[src/rtl/vend_pkg.sv]
// Shared constants for the vending panel arbiter: coin values, button codes, prices, FSM states.
// Also holds the pure event-legality and vend-start helpers used at accept time.
package vend_pkg;

    localparam logic [15:0] COIN_10  = 16'd10;
    localparam logic [15:0] COIN_20  = 16'd20;
    localparam logic [15:0] COIN_50  = 16'd50;
    localparam logic [15:0] COIN_100 = 16'd100;
    localparam logic [15:0] COIN_200 = 16'd200;

    localparam logic [1:0] BTN_NONE  = 2'b00;
    localparam logic [1:0] BTN_WATER = 2'b01;
    localparam logic [1:0] BTN_SODA  = 2'b11;

    localparam logic [15:0] WATER_PRICE = 16'd30;
    localparam logic [15:0] SODA_PRICE  = 16'd50;

    typedef enum logic [1:0] {
        ARB_IDLE = 2'd0,
        ARB_OWN  = 2'd1,
        ARB_FWD  = 2'd2,
        ARB_VEND = 2'd3
    } arb_state_e;

    // A coin alone, or a drink button alone; anything else is dropped.
    function automatic logic ev_is_legal(input logic [15:0] coin, input logic [1:0] btn);
        logic coin_ok;
        coin_ok = (coin == COIN_10) || (coin == COIN_20) || (coin == COIN_50) ||
                  (coin == COIN_100) || (coin == COIN_200);
        if (btn == BTN_NONE) begin
            return coin_ok;
        end
        return ((btn == BTN_WATER) || (btn == BTN_SODA)) && (coin == 16'd0);
    endfunction

    function automatic logic ev_starts_vend(input logic [1:0] btn, input logic [15:0] credit);
        return ((btn == BTN_WATER) && (credit >= WATER_PRICE)) ||
               ((btn == BTN_SODA)  && (credit >= SODA_PRICE));
    endfunction

endpackage

[src/rtl/rr_picker.sv]
// N-way round-robin one-hot selector: search starts one position past the one-hot 'last'.
// Purely combinational.
module rr_picker #(
    parameter int N = 2
) (
    input  logic [N-1:0] req,
    input  logic [N-1:0] last,
    output logic [N-1:0] pick
);

    int   last_idx;
    logic found;

    always_comb begin
        pick     = '0;
        last_idx = 0;
        found    = 1'b0;
        for (int i = 0; i < N; i++) begin
            if (last[i]) begin
                last_idx = i;
            end
        end
        for (int k = 1; k <= N; k++) begin
            for (int i = 0; i < N; i++) begin
                if (!found && req[i] && (i == ((last_idx + k) % N))) begin
                    pick[i] = 1'b1;
                    found   = 1'b1;
                end
            end
        end
    end

endmodule

[src/rtl/vend_panel_arbiter.sv]
// Grants one panel exclusive use of the vending core per purchase session; forwards one event per 2 cycles.
// Optional idle-ownership timeout is compiled in with VEND_ARB_TIMEOUT_EN.
module vend_panel_arbiter
    import vend_pkg::*;
#(
    parameter int N_PANELS    = 2,
    parameter int TIMEOUT_CYC = 1000
) (
    input  logic                    clk,
    input  logic                    rst,
    input  logic [N_PANELS-1:0]     req_valid,
    input  logic [16*N_PANELS-1:0]  req_coin,
    input  logic [2*N_PANELS-1:0]   req_button,
    output logic [N_PANELS-1:0]     req_ready,
    output logic [N_PANELS-1:0]     req_reject,
    output logic [N_PANELS-1:0]     grant,
    output logic [15:0]             core_coin,
    output logic [1:0]              core_button,
    input  logic                    core_idle,
    input  logic [15:0]             core_credit,
    input  logic [1:0]              core_beverage
);

    // Resetting 'last' to the top panel makes panel 0 the first winner.
    localparam logic [N_PANELS-1:0] LAST_RST = {1'b1, {(N_PANELS-1){1'b0}}};

    arb_state_e          state_q;
    logic [N_PANELS-1:0] grant_q;
    logic [N_PANELS-1:0] last_q;
    logic [N_PANELS-1:0] reject_q;
    logic [15:0]         coin_q;
    logic [1:0]          btn_q;
    logic                vend_q;
    logic                seen_q;

    logic [15:0]         own_coin;
    logic [1:0]          own_btn;
    logic                own_vld;
    logic                accept;
    logic                ev_legal;
    logic                ev_vend;
    logic [N_PANELS-1:0] pick;
    logic                tmo_hit;

    rr_picker #(.N(N_PANELS)) u_rr_picker (
        .req  (req_valid),
        .last (last_q),
        .pick (pick)
    );

    always_comb begin
        own_coin = '0;
        own_btn  = '0;
        for (int i = 0; i < N_PANELS; i++) begin
            if (grant_q[i]) begin
                own_coin = req_coin[16*i +: 16];
                own_btn  = req_button[2*i +: 2];
            end
        end
    end

    assign own_vld  = |(req_valid & grant_q);
    assign accept   = (state_q == ARB_OWN) && own_vld && core_idle;
    assign ev_legal = ev_is_legal(own_coin, own_btn);
    // Vend decision uses the credit seen at accept, before the core adds anything.
    assign ev_vend  = ev_legal && ev_starts_vend(own_btn, core_credit);

`ifdef VEND_ARB_TIMEOUT_EN
    localparam logic [31:0] TMO_LAST = 32'(TIMEOUT_CYC - 1);
    logic [31:0] tmo_q;

    assign tmo_hit = (state_q == ARB_OWN) && !accept && (core_credit == 16'd0) && (tmo_q == TMO_LAST);

    always_ff @(posedge clk or posedge rst) begin
        if (rst) begin
            tmo_q <= '0;
        end else if ((state_q != ARB_OWN) || accept || (core_credit != 16'd0) || tmo_hit) begin
            tmo_q <= '0;
        end else begin
            tmo_q <= tmo_q + 32'd1;
        end
    end
`else
    assign tmo_hit = 1'b0;
`endif

    always_ff @(posedge clk or posedge rst) begin
        if (rst) begin
            state_q  <= ARB_IDLE;
            grant_q  <= '0;
            last_q   <= LAST_RST;
            reject_q <= '0;
            coin_q   <= '0;
            btn_q    <= '0;
            vend_q   <= 1'b0;
            seen_q   <= 1'b0;
        end else begin
            reject_q <= '0;
            coin_q   <= '0;
            btn_q    <= '0;
            case (state_q)
                ARB_IDLE: begin
                    if (|req_valid) begin
                        grant_q <= pick;
                        state_q <= ARB_OWN;
                    end
                end
                ARB_OWN: begin
                    if (accept) begin
                        if (ev_legal) begin
                            coin_q <= own_coin;
                            btn_q  <= own_btn;
                        end else begin
                            reject_q <= grant_q;
                        end
                        vend_q  <= ev_vend;
                        state_q <= ARB_FWD;
                    end else if (tmo_hit) begin
                        last_q  <= grant_q;
                        grant_q <= '0;
                        state_q <= ARB_IDLE;
                    end
                end
                ARB_FWD: begin
                    seen_q  <= 1'b0;
                    state_q <= vend_q ? ARB_VEND : ARB_OWN;
                end
                ARB_VEND: begin
                    if (core_beverage != 2'b00) begin
                        seen_q <= 1'b1;
                    end
                    if (seen_q && core_idle) begin
                        if (core_credit == 16'd0) begin
                            last_q  <= grant_q;
                            grant_q <= '0;
                            state_q <= ARB_IDLE;
                        end else begin
                            state_q <= ARB_OWN;
                        end
                    end
                end
                default: state_q <= ARB_IDLE;
            endcase
        end
    end

    assign req_ready   = accept ? grant_q : '0;
    assign req_reject  = reject_q;
    assign grant       = grant_q;
    assign core_coin   = coin_q;
    assign core_button = btn_q;

endmodule

[config.mk]
export PLATFORM = asap7
export DESIGN_NAME = vend_panel_arbiter
export DESIGN_NICKNAME = d
export VERILOG_FILES = /design/src/rtl/vend_pkg.sv /design/src/rtl/rr_picker.sv /design/src/rtl/vend_panel_arbiter.sv
export SDC_FILE = /design/constraint.sdc
export NUM_CORES = 1
export LEC_CHECK = 0
export BUFFER_PORTS_ARGS = -buffer_cell BUFx3_ASAP7_75t_R
export CAP_MARGIN = 20
export CORE_UTILIZATION = 47
export CORNER = WC
export CTS_CLUSTER_SIZE = 30
export DETAILED_ROUTE_END_ITERATION = 12
export GPL_TIMING_DRIVEN = 1
export PLACE_DENSITY_LB_ADDON = 0.15
export SYNTH_ARGS = -nofsm -noshare
export SYNTH_HDL_FRONTEND = slang
export SYNTH_SLANG_ARGS = --single-unit
[constraint.sdc]
# times in ps, capacitances in fF
create_clock -name clk -period 607 [get_ports clk]
set_clock_uncertainty 20 [all_clocks]
set_input_delay 60.7 -clock clk [delete_from_list [all_inputs] [get_ports clk]]
set_output_delay 60.7 -clock clk [all_outputs]
set_load 1 [all_outputs]
# --- Yosys cells after proc, flatten, opt, wreduce, memory -nomap -nowiden ---
# Cells that the tools add are included.
# Widths: inputs -> output; s select.
classes:
  multipliers: 0
  addsub: 2
  magnitude_cmp: 2
  muxes: 36
  reduce_logical: 39
  n_div: 0
  n_eq_ne: 17
  n_bitwise: 3
  shift: 0
ops:
  columns: ["op", "count"]
  rows:
  - ["$mux 16", 5]
  - ["$logic_not 32->1", 2]
  - ["$add 32x2->32 const B", 1]
  - ["$add 32x3->32 const B", 1]
  - ["$logic_not 16->1", 2]
  - ["$mux 2", 16]
  - ["$eq 16x4->1 const B", 1]
  - ["$eq 16x5->1 const B", 1]
  - ["$eq 16x6->1 const B", 1]
  - ["$eq 16x7->1 const B", 1]
  - ["$eq 16x8->1 const B", 1]
  - ["$ge 16x5->1 const B", 1]
  - ["$ge 16x6->1 const B", 1]
  - ["$logic_and 1x1->1", 14]
  - ["$mux 1", 12]
  - ["$ne 2x2->1 const B", 5]
  - ["$pmux 2 s4", 1]
  - ["$eq 2x2->1 const B", 3]
  - ["$logic_or 1x1->1", 6]
  - ["$reduce_and 3->1", 2]
  - ["$reduce_bool 2->1", 3]
  - ["$eq 2x1->1 const B", 2]
  - ["$eq 2x2->1 const A", 2]
  - ["$logic_not 2->1", 2]
  - ["other kinds (8)", 13]
totals:
  out_inout_bits: 24
  wordCells: 107
  latch_bits: 0
  mem_bits_ro: 0
  mem_bits_rw: 0
  reg_bits: 28
  mem_count: 0

# --- Logic depth before layout (Yosys ltp) ---
# Gate-level depths: netlist of the first run.
logic_depth:
  word_depth: 20
  mapped_depth: 9
  ltp_nobuf: 6

# --- Cells and area by module ---
# From an unflattened synthesis of the first run, not the netlist that was laid out.
hier_totals:
  hier_cells: 179
  hier_area_um2: 22.643
modules_own_cells:
  columns: ["module", "area_per_inst_um2", "instances", "cells_each"]
  rows:
  - ["vend_panel_arbiter", 22.366, 1, 176]
  - ["rr_picker", 0.277, 1, 3]

# --- Worst setup path before layout of the first run ---
# OpenSTA, ideal clock, no wires.
synth_timing:
  path_type: "reg2reg"
  start: "reg grant_q[1], in the netlist grant[1]"
  end: "reg coin_q[4], in the netlist core_coin[4]"
  slack_ps: 113.9
  n_path_buf: 1
  setup_time_ps: 34.0
  stages_incl_launch_ff: 8
  arrival_time_ps: 439.2
  required_ps: 553.0
  synth_period_minus_slack_ps: 493.1
  cell_sequence: "DFFASRHQNx1 -> INVx4 -> BUFx2 -> AO22x1 -> AND4x2 -> AND4x2 -> OA31x2 -> OA22x2"
synth_via:
  elab_chain_cells: 11
  elab_cells_between_ends: 27
synth_rtl:
  columns: ["element", "line", "source"]
  rows:
  - ["start: declaration", "vend_panel_arbiter.sv:28", "logic [N_PANELS-1:0] grant_q;"]
  - ["start signal: assignment", "vend_panel_arbiter.sv:104", "grant_q <= pick;"]
  - ["$mux 16", "vend_panel_arbiter.sv:55", "if (grant_q[i]) begin"]
  - ["$eq 16x4->1 / $eq 16x5->1 (equally long branches)", "vend_pkg.sv:28", "coin_ok = (coin == COIN_10) || (coin == COIN_20) || (coin == COIN_50) ||"]
  - ["$logic_or 1x1->1 (3 in a row)", "vend_pkg.sv:28", null]
  - ["$logic_or 1x1->1", "vend_pkg.sv:29", "(coin == COIN_100) || (coin == COIN_200);"]
  - ["$mux 1", "vend_pkg.sv:30", "if (btn == BTN_NONE) begin"]
  - ["$mux 1", "vend_pkg.sv:33", "return ((btn == BTN_WATER) || (btn == BTN_SODA)) && (coin == 16'd0);"]
  - ["$mux 16", "vend_panel_arbiter.sv:110", "if (ev_legal) begin"]
  - ["$mux 16 *", "vend_panel_arbiter.sv:109", "if (accept) begin"]
  - ["$mux 16 *", "vend_panel_arbiter.sv:101", "case (state_q)"]
  - ["end signal: assignment", "vend_panel_arbiter.sv:111", "coin_q <= own_coin;"]
  - ["end: declaration", "vend_panel_arbiter.sv:31", "logic [15:0] coin_q;"]
# Every way passes the cells marked *; elsewhere a longest branch is shown, timed or not. The select of a mux whose other input is x is not followed.
# A chain may end at the register's enable or synchronous reset.

# --- Worst setup path after layout of the first run ---
layout_timing:
  start: "reg grant_q[0], in the netlist grant[0]"
  end: "out req_ready[1]"
layout_via:
  elab_chain_cells: 5
layout_rtl:
  columns: ["element", "line", "source"]
  rows:
  - ["$and 2x2->2", "vend_panel_arbiter.sv:62", "assign own_vld = |(req_valid & grant_q);"]
  - ["$reduce_or 2->1", "vend_panel_arbiter.sv:62", null]
  - ["$logic_and 1x1->1 (2 in a row)", "vend_panel_arbiter.sv:63", "assign accept = (state_q == ARB_OWN) && own_vld && core_idle;"]
  - ["$mux 2", "vend_panel_arbiter.sv:147", "assign req_ready = accept ? grant_q : '0;"]
  - ["end: declaration", "vend_panel_arbiter.sv:14", "output logic [N_PANELS-1:0] req_ready,"]
# No other way between the ends.

==> summary.md, run 1 <==
| Metric | Value |
|---|---|
| Leak | 336 nW |
| Util after Layout | approximately two thirds |
| Setup Buffers After CTS | 0 |
| Number of global-route vias before repair | ~1900 |
| Height of the die | slightly below 9 um |
| Final Max Slew Viols | 0 |
| H-tree lvl count | 1 |
| Hold buffer count at CTS | 0 |
| Fraction of synthesized cell area taken by the top area cell type | 31.7% |
| Die boundary width | about 8.8 um |
| Dpl cell area | between 20 and 30 sq um |
| I/O pin cnt | 83 |
| Maximum clock path buffer count | 2 |
| Average via count per standard cell | 6.24 |
| Number of max-cap violations | 0 |
| Register Area | roughly 7 sq um |
| WP buf/inv | 3 |
| Register-to-Register Path Depth | 6 |
| Post-synthesis async set-or-reset flop share | 100% |
| Crit-path cells | INVx3, AO22x1, AND4x2, NAND2x1, INVx1, BUFx3 |
| Sum of negative setup slack | 0 ps |
| Clock Sinks | 18 |
| First-pass GRT wire length | slightly below 800 um |
| Largest net degree at the start of global routing | 25 |
| Share of final-layout standard cells stronger than drive strength 1 | between 40 and 50% |
| Critical register-to-register path endpoint | core_coin[5] |
| Number of cells produced by synthesis | between 150 and 200 |
| Multi-input gate area in the final layout | ~12 sq um |
| Register bit total from synthesis | 18 |
| CTS tree | built |
| Signed area change from the synthesized netlist to the final layout | 35.0% |
| Number of violations reported at the end of detailed-routing iteration 0 | 26 |
| Switching power summed over all nets | 0.0468 mW |
| Kind of end point of the critical path | primary output |
| # resized after CTS | 0 |
| R2R setup slack | about 110 ps |
| Clock power frac | between 10% and 20% |
| Number of distinct standard cells referenced by the synthesized netlist | 32 |
| Vias post-DR | about 1900 |
| Last weighted congestion value of the routability-driven placer | 0.525 |
| Relative contribution of combinational cells to total power | 62.1% |
| Top_reg_cell synth | DFFASRHQNx1_ASAP7_75t_R |
| Biggest area consumer among synthesized cells | DFFASRHQNx1_ASAP7_75t_R |
| Power Dens Cells | between 3000 and 4000 mW/mm^2 |
| Total number of nets in the final design | ~320 |
| Sequential fraction of the synthesis area | 31.7% |
| Clock latency on the worst-skew pair | between 60 and 70 ps |
| Critical path required time | 526 ps |
| Final setup fails | 0 |
| Tmin final | 520 ps |
| Top fanout value on the critical path | 12 |
| Aggregate global routing overflow | 0 |
| Sw Share | 43.8% |
| Core Box Area | around 43 sq um |
| Routed wire length | between 400 and 500 um |
| Number of warnings printed during yosys synthesis | 1 |
| Overall power | roughly 0.11 mW |
| Start-to-end type of the worst setup path | reg2out |
| Fill count | between 200 and 300 |
| Critical path launch point type | register |
| Unrepaired setup endpoints after global routing | no |
| Initial Util | 49.7% |
| Final worst-path cycle share | a little under nine tenths |
| Start of the worst register-to-register path | grant[0] |
| Clock buffer count from CTS | 3 |
| Worst voltage drop across the vdd grid | roughly 0.0011 V |
| Cell family with the largest share of critical-path delay | flip-flops |
| Routed Antenna Nets | 0 |
| Final design instance area without fill | just under 30 sq um |
| Number of input and output port buffers inserted | between 70 and 80 |
| GRT Resource Usage Total | under 10% |
| Iteration count of the initial detailed-routing pass | 3 |
| Achievable frequency | 1.92 GHz |
| Combined area of all synthesized cells | between 20 and 25 sq um |
| Clk slew on worst S/H paths | ~48 ps |
| Cell row count | 24 |
| Mean routed wirelength per cell | about 1.6 um |
| Top post-synthesis cells by area | DFFASRHQNx1_ASAP7_75t_R 32%, INVx1_ASAP7_75t_R 5.7%, BUFx2_ASAP7_75t_R 4.7% |
| Final Hold Fails | 0 |
| Number of diodes | 0 |
| Count of unresolved DRC violations after routing | 0 |
| Worst hold path type | in2async |
| Die Footprint | 76.9 sq um |
| Result of the run | finished clean |
| Buffer cell driving the clock tree root | BUFx2_ASAP7_75t_R |
| Detailed placement HPWL | 430 um |
| Internal power | around 0.060 mW |
| Syn_area_per_cell | around 0.12 sq um |
| Normalized max-slew margin | roughly three fifths |
| Cell with the largest stage delay on the worst path | DFFASRHQNx1_ASAP7_75t_R |
| Measured slew at the worst slew-check pin | 123 ps |
| Relative contribution of sequential cells to total power | roughly 27% |
| Data arrival time of the critical path | 439 ps |
| Max incr delay on CP | ~130 ps |
| Worst hold slack | ~17 ps |
routing by layer:
metal  routed length [um]  global-route usage, %  vias up
M7                      0                      0        -
M6                      0                      0        0
M5                     46                   5.22        0
M4                     77                   3.81       44
M3                    208                   14.4      160
M2                    156                   15.4      970
M1                      -                      -      761
through the flow:
stage | instances | setup slack [ps]
global route | 310 | 71.8
global placement | 307 | 132
CTS | 310 | 87.9
finish | 310 | 87.4
floorplan | 204 | 114
detailed placement | 307 | 121
worst max path at each step:
stage | depth (start not counted) | to | from
after floorplan | 7 | core_coin[4] | grant[1]
after global placement | 6 | core_coin[5] | grant[0]
after detailed placement | 6 | core_coin[4] | grant[0]
after CTS | 6 | req_ready[1] | grant[0]
after global routing | 6 | req_ready[1] | grant[0]
final | 6 | req_ready[1] | grant[0]
power by group through the flow:
stage	combinational, mW	clock, mW	sequential, mW
finish	0.0664	0.0116	0.0290
global route	0.0695	0.0126	0.0294
CTS	0.0660	0.0117	0.0290
detailed placement	0.0658	0	0.0297
global placement	0.0660	0	0.0295
floorplan	0.0585	0	0.0272
flip-flops by register name, summed over array words and instances (netlist names):
register,count
state_q,2
req_reject,2
seen_q,1
vend_q,1
core_button,2
core_coin,7
grant,2
last_q,1
cell families after synthesis:
kind of cell / share of synthesized area, %
simple gates: 29.9
buf+inv: 14.3
compound gates: 23.7
flops: 31.7
other cells: 0.406
Yosys cell counts, types with 2 or more instances:
master	number
BUFx3_ASAP7_75t_R	3
AOI22x1_ASAP7_75t_R	4
AND2x2_ASAP7_75t_R	10
AND3x1_ASAP7_75t_R	11
DFFASRHQNx1_ASAP7_75t_R	18
AO32x1_ASAP7_75t_R	3
OA211x2_ASAP7_75t_R	6
BUFx6f_ASAP7_75t_R	2
NOR2x1_ASAP7_75t_R	6
AO221x1_ASAP7_75t_R	3
AO22x1_ASAP7_75t_R	4
OR4x1_ASAP7_75t_R	8
AO21x1_ASAP7_75t_R	4
OA31x2_ASAP7_75t_R	2
OA22x2_ASAP7_75t_R	3
OAI21x1_ASAP7_75t_R	4
INVx1_ASAP7_75t_R	28
AND4x2_ASAP7_75t_R	2
AND4x1_ASAP7_75t_R	6
BUFx2_ASAP7_75t_R	14
OR3x1_ASAP7_75t_R	11
NAND2x1_ASAP7_75t_R	7
OA21x2_ASAP7_75t_R	7
NOR3x1_ASAP7_75t_R	2
OR5x1_ASAP7_75t_R	3
OR2x2_ASAP7_75t_R	2
area by class of cell:
class | count | area share [%]
inverters | 30 | 4.76
flip-flops and latches | 18 | 23.4
tie cells | 27 | 4.06
repair buffers | 75 | 22.4
multi-input cells | 109 | 39.7
clock buffers | 3 | 0.752
well taps | 48 | 4.81
cells in the final DEF, fill, tap and decap left out:
cell / n
AO221x1_ASAP7_75t_R: 3
NOR3x1_ASAP7_75t_R: 2
OR2x2_ASAP7_75t_R: 2
AO22x1_ASAP7_75t_R: 4
OA21x2_ASAP7_75t_R: 7
AO32x1_ASAP7_75t_R: 3
OA22x2_ASAP7_75t_R: 3
OR3x1_ASAP7_75t_R: 11
BUFx2_ASAP7_75t_R: 5
BUFx3_ASAP7_75t_R: 73
OR5x1_ASAP7_75t_R: 3
AOI22x1_ASAP7_75t_R: 4
DFFASRHQNx1_ASAP7_75t_R: 18
AND4x1_ASAP7_75t_R: 6
AND2x2_ASAP7_75t_R: 10
INVx1_ASAP7_75t_R: 28
OA211x2_ASAP7_75t_R: 6
OAI21x1_ASAP7_75t_R: 4
AO21x1_ASAP7_75t_R: 4
TIELOx1_ASAP7_75t_R: 9
AND3x1_ASAP7_75t_R: 11
NOR2x1_ASAP7_75t_R: 6
OR4x1_ASAP7_75t_R: 8
NAND2x1_ASAP7_75t_R: 7
AOI21x1_ASAP7_75t_R: 1
INVx4_ASAP7_75t_R: 1
INVx3_ASAP7_75t_R: 1
OA31x2_ASAP7_75t_R: 2
AND4x2_ASAP7_75t_R: 2
TIEHIx1_ASAP7_75t_R: 18
worst reg2reg max path: cells and delay by family (launching register included):
kind,cells,stage delay (ps)
simple gates,2,128
flops,1,131
buf+inv,1,48
compound gates,3,140
Power figures use the tool's default switching activity.
==> run 2: changes to the inputs <==
RECOVER_POWER = 25   (was not set)
==> run 2 against run 1 <==
Compared with the run above:
- total power about the same
- largest cell class unchanged
- sequential share of layout area barely moved
- largest power group unchanged
- worst hold slack improved by 1.4 ps
- highest routed layer unchanged
==> summary.md, run 2 (synthesized netlist as in run 1, its figures left out) <==
| Metric | Value |
|---|---|
| Pre-CTS setup slack | between 100 and 150 ps |
| Maximum clock path buffer count | 2 |
| Mean routed wirelength per cell | roughly 1.6 um |
| Tmin final | 519 ps |
| Number of diodes | 0 |
| Crit-path cells | INVx3, AO22x1, AND4x2, NAND2x1, INVx1, BUFx3 |
| Sw Share | a little over two fifths |
| Share of final-layout standard cells stronger than drive strength 1 | roughly 43% |
| Height of the die | about 9 um |
| Buffer cell driving the clock tree root | BUFx2_ASAP7_75t_R |
| Max reg flops | 7 |
| Clock power frac | around 11% |
| Die boundary width | 8.77 um |
| # resized after CTS | 0 |
| Number of global-route vias before repair | ~1900 |
| Start-to-end type of the worst setup path | reg2out |
| Leading cell type in the layout, fill and taps excluded | BUFx3_ASAP7_75t_R |
| Number of max-cap violations | 0 |
| I/O pin cnt | 83 |
| Switching power summed over all nets | roughly 0.047 mW |
| Clock latency on the worst-skew pair | 65 ps |
| Cell family with the largest share of critical-path delay | flip-flops |
| Cell row count | 24 |
| Number of violations reported at the end of detailed-routing iteration 0 | 30 |
| Vias post-DR | between 1500 and 2000 |
| Clock buffer count from CTS | 3 |
| Aggregate global routing overflow | 0 |
| Sum of negative setup slack | 0 ps |
| Normalized max-slew margin | just over 60% |
| Last weighted congestion value of the routability-driven placer | roughly 0.52 |
| First-pass GRT wire length | just under 800 um |
| Cell with the largest stage delay on the worst path | DFFASRHQNx1_ASAP7_75t_R |
| Core Box Area | 43.4 sq um |
| Final Max Slew Viols | 0 |
| Routed Antenna Nets | 0 |
| Power Dens Cells | 3680 mW/mm^2 |
| Critical path launch point type | register |
| Relative contribution of sequential cells to total power | 27.1% |
| Leak | around 340 nW |
| Clk slew on worst S/H paths | roughly 48 ps |
| Average via count per standard cell | roughly 6.3 |
| Die Footprint | between 70 and 80 sq um |
| CTS tree | built |
| Total number of nets in the final design | roughly 320 |
| Clock Sinks | 18 |
| Final setup fails | 0 |
| Result of the run | finished clean |
| Achievable frequency | slightly below 2 GHz |
| Worst voltage drop across the vdd grid | about 0.0011 V |
| Internal power | approximately 0.060 mW |
| Data arrival time of the critical path | between 400 and 500 ps |
| Number of input and output port buffers inserted | 73 |
| Final worst slack | about 90 ps |
| Initial Util | about half |
| WP buf/inv | 3 |
| Detailed placement HPWL | around 430 um |
| Kind of end point of the critical path | primary output |
| Largest net degree at the start of global routing | 25 |
| Top fanout value on the critical path | 12 |
| Signed area change from the synthesized netlist to the final layout | 35.0% |
| Commonest non-fill, non-tap cells in the layout | 72 x BUFx3_ASAP7_75t_R, 28 x INVx1_ASAP7_75t_R, 18 x DFFASRHQNx1_ASAP7_75t_R, 18 x TIEHIx1_ASAP7_75t_R |
| Unrepaired setup endpoints after global routing | no |
| Setup Buffers After CTS | 0 |
| GRT Resource Usage Total | under 10% |
| Final worst-path cycle share | around 86% |
| Iteration count of the initial detailed-routing pass | 3 |
| Count of unresolved DRC violations after routing | 0 |
| Max incr delay on CP | 131 ps |
| Hold buffer count at CTS | 0 |
| Critical path required time | around 530 ps |
| Relative contribution of combinational cells to total power | 62.1% |
| Measured slew at the worst slew-check pin | around 120 ps |
| Routed wire length | 488 um |
| Worst hold path type | in2async |
| H-tree lvl count | 1 |
| Final Hold Fails | 0 |
[run 2: path summary, 6_finish.rpt]
kind | from | endpoint | slack (ps) | depth (start not counted)
worst max-delay path | grant[0] | req_ready[1] | 88 | 6
worst min-delay path | rst | state_q[1] | 18 | 3
worst max register to register | grant[0] | core_coin[5] | 109 | 6
worst min register to register | vend_q | vend_q | 84 | 2
max in group asynchronous | rst | last_q[1] | 479 | 3
min in group clk | req_valid[1] | grant[0] | 19 | 3
[run 2: metal layers]
metal	wire length, um	vias up	GRT usage, %
M1	-	761	-
M2	156	974	15.4
M3	208	160	14.4
M4	76	44	3.81
M5	46	0	5.22
M6	0	0	0
M7	0	-	0
[run 2: area by class of cell]
class                           count  area, sq um
Tie cell                           27         1.18
Sequential cell                    18         6.82
Multi-Input combinational cell    109         11.6
Inverter                           30         1.39
Clock buffer                        3        0.219
Fill cell                         276         14.3
Tap cell                           48         1.40
Timing Repair Buffer               75         6.52
[run 2: metrics by stage]
stage	hold slack, ps	utilization (%)	total power, mW	instance area, sq um	std cells
after global routing	18.5	67.0	0.111	29.1	310
final	18.5	67.0	0.107	29.1	310
after detailed placement	85.1	66.6	0.0955	28.9	307
after global placement	81.1	66.6	0.0955	28.9	307
after CTS	17.9	67.1	0.107	29.1	310
after floorplan	70.3	-	0.0857	22.6	204
[run 2: power groups by stage]
stage	clock [mW]	combinational, mW	sequential, mW
floorplan	0	0.0585	0.0272
global placement	0	0.0660	0.0295
detailed placement	0	0.0658	0.0297
CTS	0.0117	0.0660	0.0290
global route	0.0126	0.0694	0.0294
finish	0.0116	0.0664	0.0290
[run 2: tightest hold or removal path, stage by stage]
cell and delay (ps):
BUFx2_ASAP7_75t_R 23, INVx1_ASAP7_75t_R 11, BUFx2_ASAP7_75t_R 65
==> run 3: changes to the inputs <==
CORE_UTILIZATION = 43   (was 47)
clock period = 440 ps   (was 607 ps; I/O delays follow)
==> run 3 against run 2 <==
Compared with the run above:
- the flow now finishes with violations (setup timing)
- worst setup slack lost 110 ps
- die area up 7.1%
- largest cell class unchanged
- global-route usage increased by 0.21 points
==> summary.md, run 3 (synthesized netlist as in run 1, its figures left out) <==
| Metric | Value |
|---|---|
| Share of final-layout standard cells stronger than drive strength 1 | around half |
| Final worst-path cycle share | 106% |
| Worst hold slack | between 4 and 5 ps |
| Final Max Slew Viols | 0 |
| Average via count per standard cell | 6.18 |
| Worst hold path type | in2async |
| Total number of nets in the final design | ~350 |
| Clock Sinks | 18 |
| Max reg flops | 7 |
| Maximum clock path buffer count | 2 |
| R2R setup slack | -25 ps |
| Number of input and output port buffers inserted | 73 |
| Critical register-to-register path endpoint | core_coin[1] |
| Largest net degree at the start of global routing | 19 |
| Kind of end point of the critical path | register |
| Aggregate global routing overflow | 0 |
| Signed area change from the synthesized netlist to the final layout | 47.4% |
| Initial Util | about 45% |
| Max incr delay on CP | between 90 and 100 ps |
| Final Hold Fails | 0 |
| GRT Resource Usage Total | 8.06% |
| Measured slew at the worst slew-check pin | about 230 ps |
| Cell with the largest stage delay on the worst path | DFFASRHQNx1_ASAP7_75t_R |
| Crit-path cells | BUFx3, INVx4, BUFx12f, OR3x1, OA211x2, OA211x2, OA31x2, OA211x2 |
| Start-to-end type of the worst setup path | reg2reg |
| Critical path required time | around 480 ps |
| Most used cell, CP | OA211x2_ASAP7_75t_R |
| Height of the die | about 9.1 um |
| Worst voltage drop across the vdd grid | 0.00223 V |
| Number of global-route vias before repair | 2034 |
| Die boundary width | roughly 9 um |
| Register-to-Register Path Depth | 8 |
| Achievable frequency | between 2 and 2.5 GHz |
| H-tree lvl count | 1 |
| Routed Antenna Nets | 0 |
| Mean routed wirelength per cell | 1.54 um |
| Cell row count | 25 |
| Normalized max-slew margin | a little over a quarter |
| Leading cell type in the layout, fill and taps excluded | BUFx3_ASAP7_75t_R |
| Die Footprint | a little over 80 sq um |
| Final worst slack | -24.5 ps |
| Clk slew on worst S/H paths | approximately 53 ps |
| Tmin final | 465 ps |
| Start of the worst register-to-register path | grant[1] |
| Clock latency on the worst-skew pair | around 68 ps |
| Commonest non-fill, non-tap cells in the layout | 76 x BUFx3_ASAP7_75t_R, 27 x INVx1_ASAP7_75t_R, 20 x BUFx2_ASAP7_75t_R |
| Number of max-cap violations | 0 |
| Fill count | ~280 |
| I/O pin cnt | 83 |
| Leak | 398 nW |
| Startpoint of the worst setup timing path | grant[1] |
| Sum of negative setup slack | -207 ps |
| Top fanout value on the critical path | 15 |
| First-pass GRT wire length | 828 um |
| Multi-input gate area in the final layout | roughly 12 sq um |
| Result of the run | finished, violations left |
| Last weighted congestion value of the routability-driven placer | just over 0.5 |
| Violations in the final reports | setup timing |
| Routed wire length | slightly above 500 um |
| Critical path launch point type | register |
| CTS tree | built |
| Data arrival time of the critical path | about 500 ps |
| Vias post-DR | about 2100 |
| Detailed placement HPWL | between 400 and 500 um |
| Final setup fails | 13 |
| Buffer cell driving the clock tree root | BUFx2_ASAP7_75t_R |
| Iteration count of the initial detailed-routing pass | 4 |
| Number of diodes | 0 |
| Number of violations reported at the end of detailed-routing iteration 0 | between 60 and 70 |
| Unrepaired setup endpoints after global routing | yes |
| Clock buffer count from CTS | 3 |
| Power Dens Cells | between 5000 and 6000 mW/mm^2 |
| Register Area | 6.82 sq um |
| Count of unresolved DRC violations after routing | 0 |
| Core Box Area | between 40 and 50 sq um |
## run 3: changes by cell type in the layout (fill, tap and decap cells not counted), sizes merged
cell,change
BUF,+23
## run 3: power breakdown
| part | internal, mW | total [mW] | switching, mW |
|---|---|---|---|
| clock | 0.0114 | 0.0232 | 0.0118 |
| sequential | 0.0326 | 0.0375 | 0.00479 |
| combinational | 0.0623 | 0.119 | 0.0564 |
## run 3: per-layer routing
layer	share of wire (%)	vias to the layer above	global-route usage, %	wire length [um]
M1	-	806	-	-
M2	32	1043	16.0	167
M3	45	172	14.9	232
M4	14	48	4.29	72
M5	8.5	0	4.65	44
M6	0	0	0	0
M7	0	-	0	0
## run 3: area by class of cell
class	instances	area share (%)
well taps	50	4.59
flip-flops and latches	18	21.5
inverters	30	4.41
repair buffers	97	27.0
multi-input cells	109	37.6
tie cells	27	3.72
clock buffers	4	1.24
## run 3: worst max-delay path, delay by kind of cell, from the launching register on
kind / cells / cell delay [ps]
compound gates: 4 / 212
flops: 1 / 98
buf+inv: 3 / 77
simple gates: 1 / 48
## run 3: worst max-delay path by stage
stage	endpoint	slack, ps	cells after the start
2_1_floorplan	vend_q	-36	8
3_3_place_gp	core_coin[1]	-16	7
3_5_place_dp	core_coin[1]	-19	7
4_1_cts	req_ready[0]	-22	8
5_1_grt	req_ready[0]	-38	8
6_report	core_coin[1]	-25	8
## run 3: stage by stage
step | total power [mW] | worst slack [ps] | util [%] | cell area, sq um | cells
floorplan | 0.122 | -35.8 | - | 22.9 | 204
global placement | 0.144 | -15.8 | 63.4 | 30.0 | 321
detailed placement | 0.144 | -19.1 | 63.4 | 30.0 | 321
CTS | 0.177 | -22.4 | 66.3 | 31.4 | 332
global route | 0.187 | -38.0 | 67.0 | 31.8 | 335
finish | 0.180 | -24.5 | 67.0 | 31.8 | 335
## run 3: repair_timing
item	CTS	global route
endpoints found under the hold margin	1	0
setup buffers	7	3
hold buffers	1	0
pin swaps	6	5
resized for setup	12	4
setup endpoints to repair	11	14
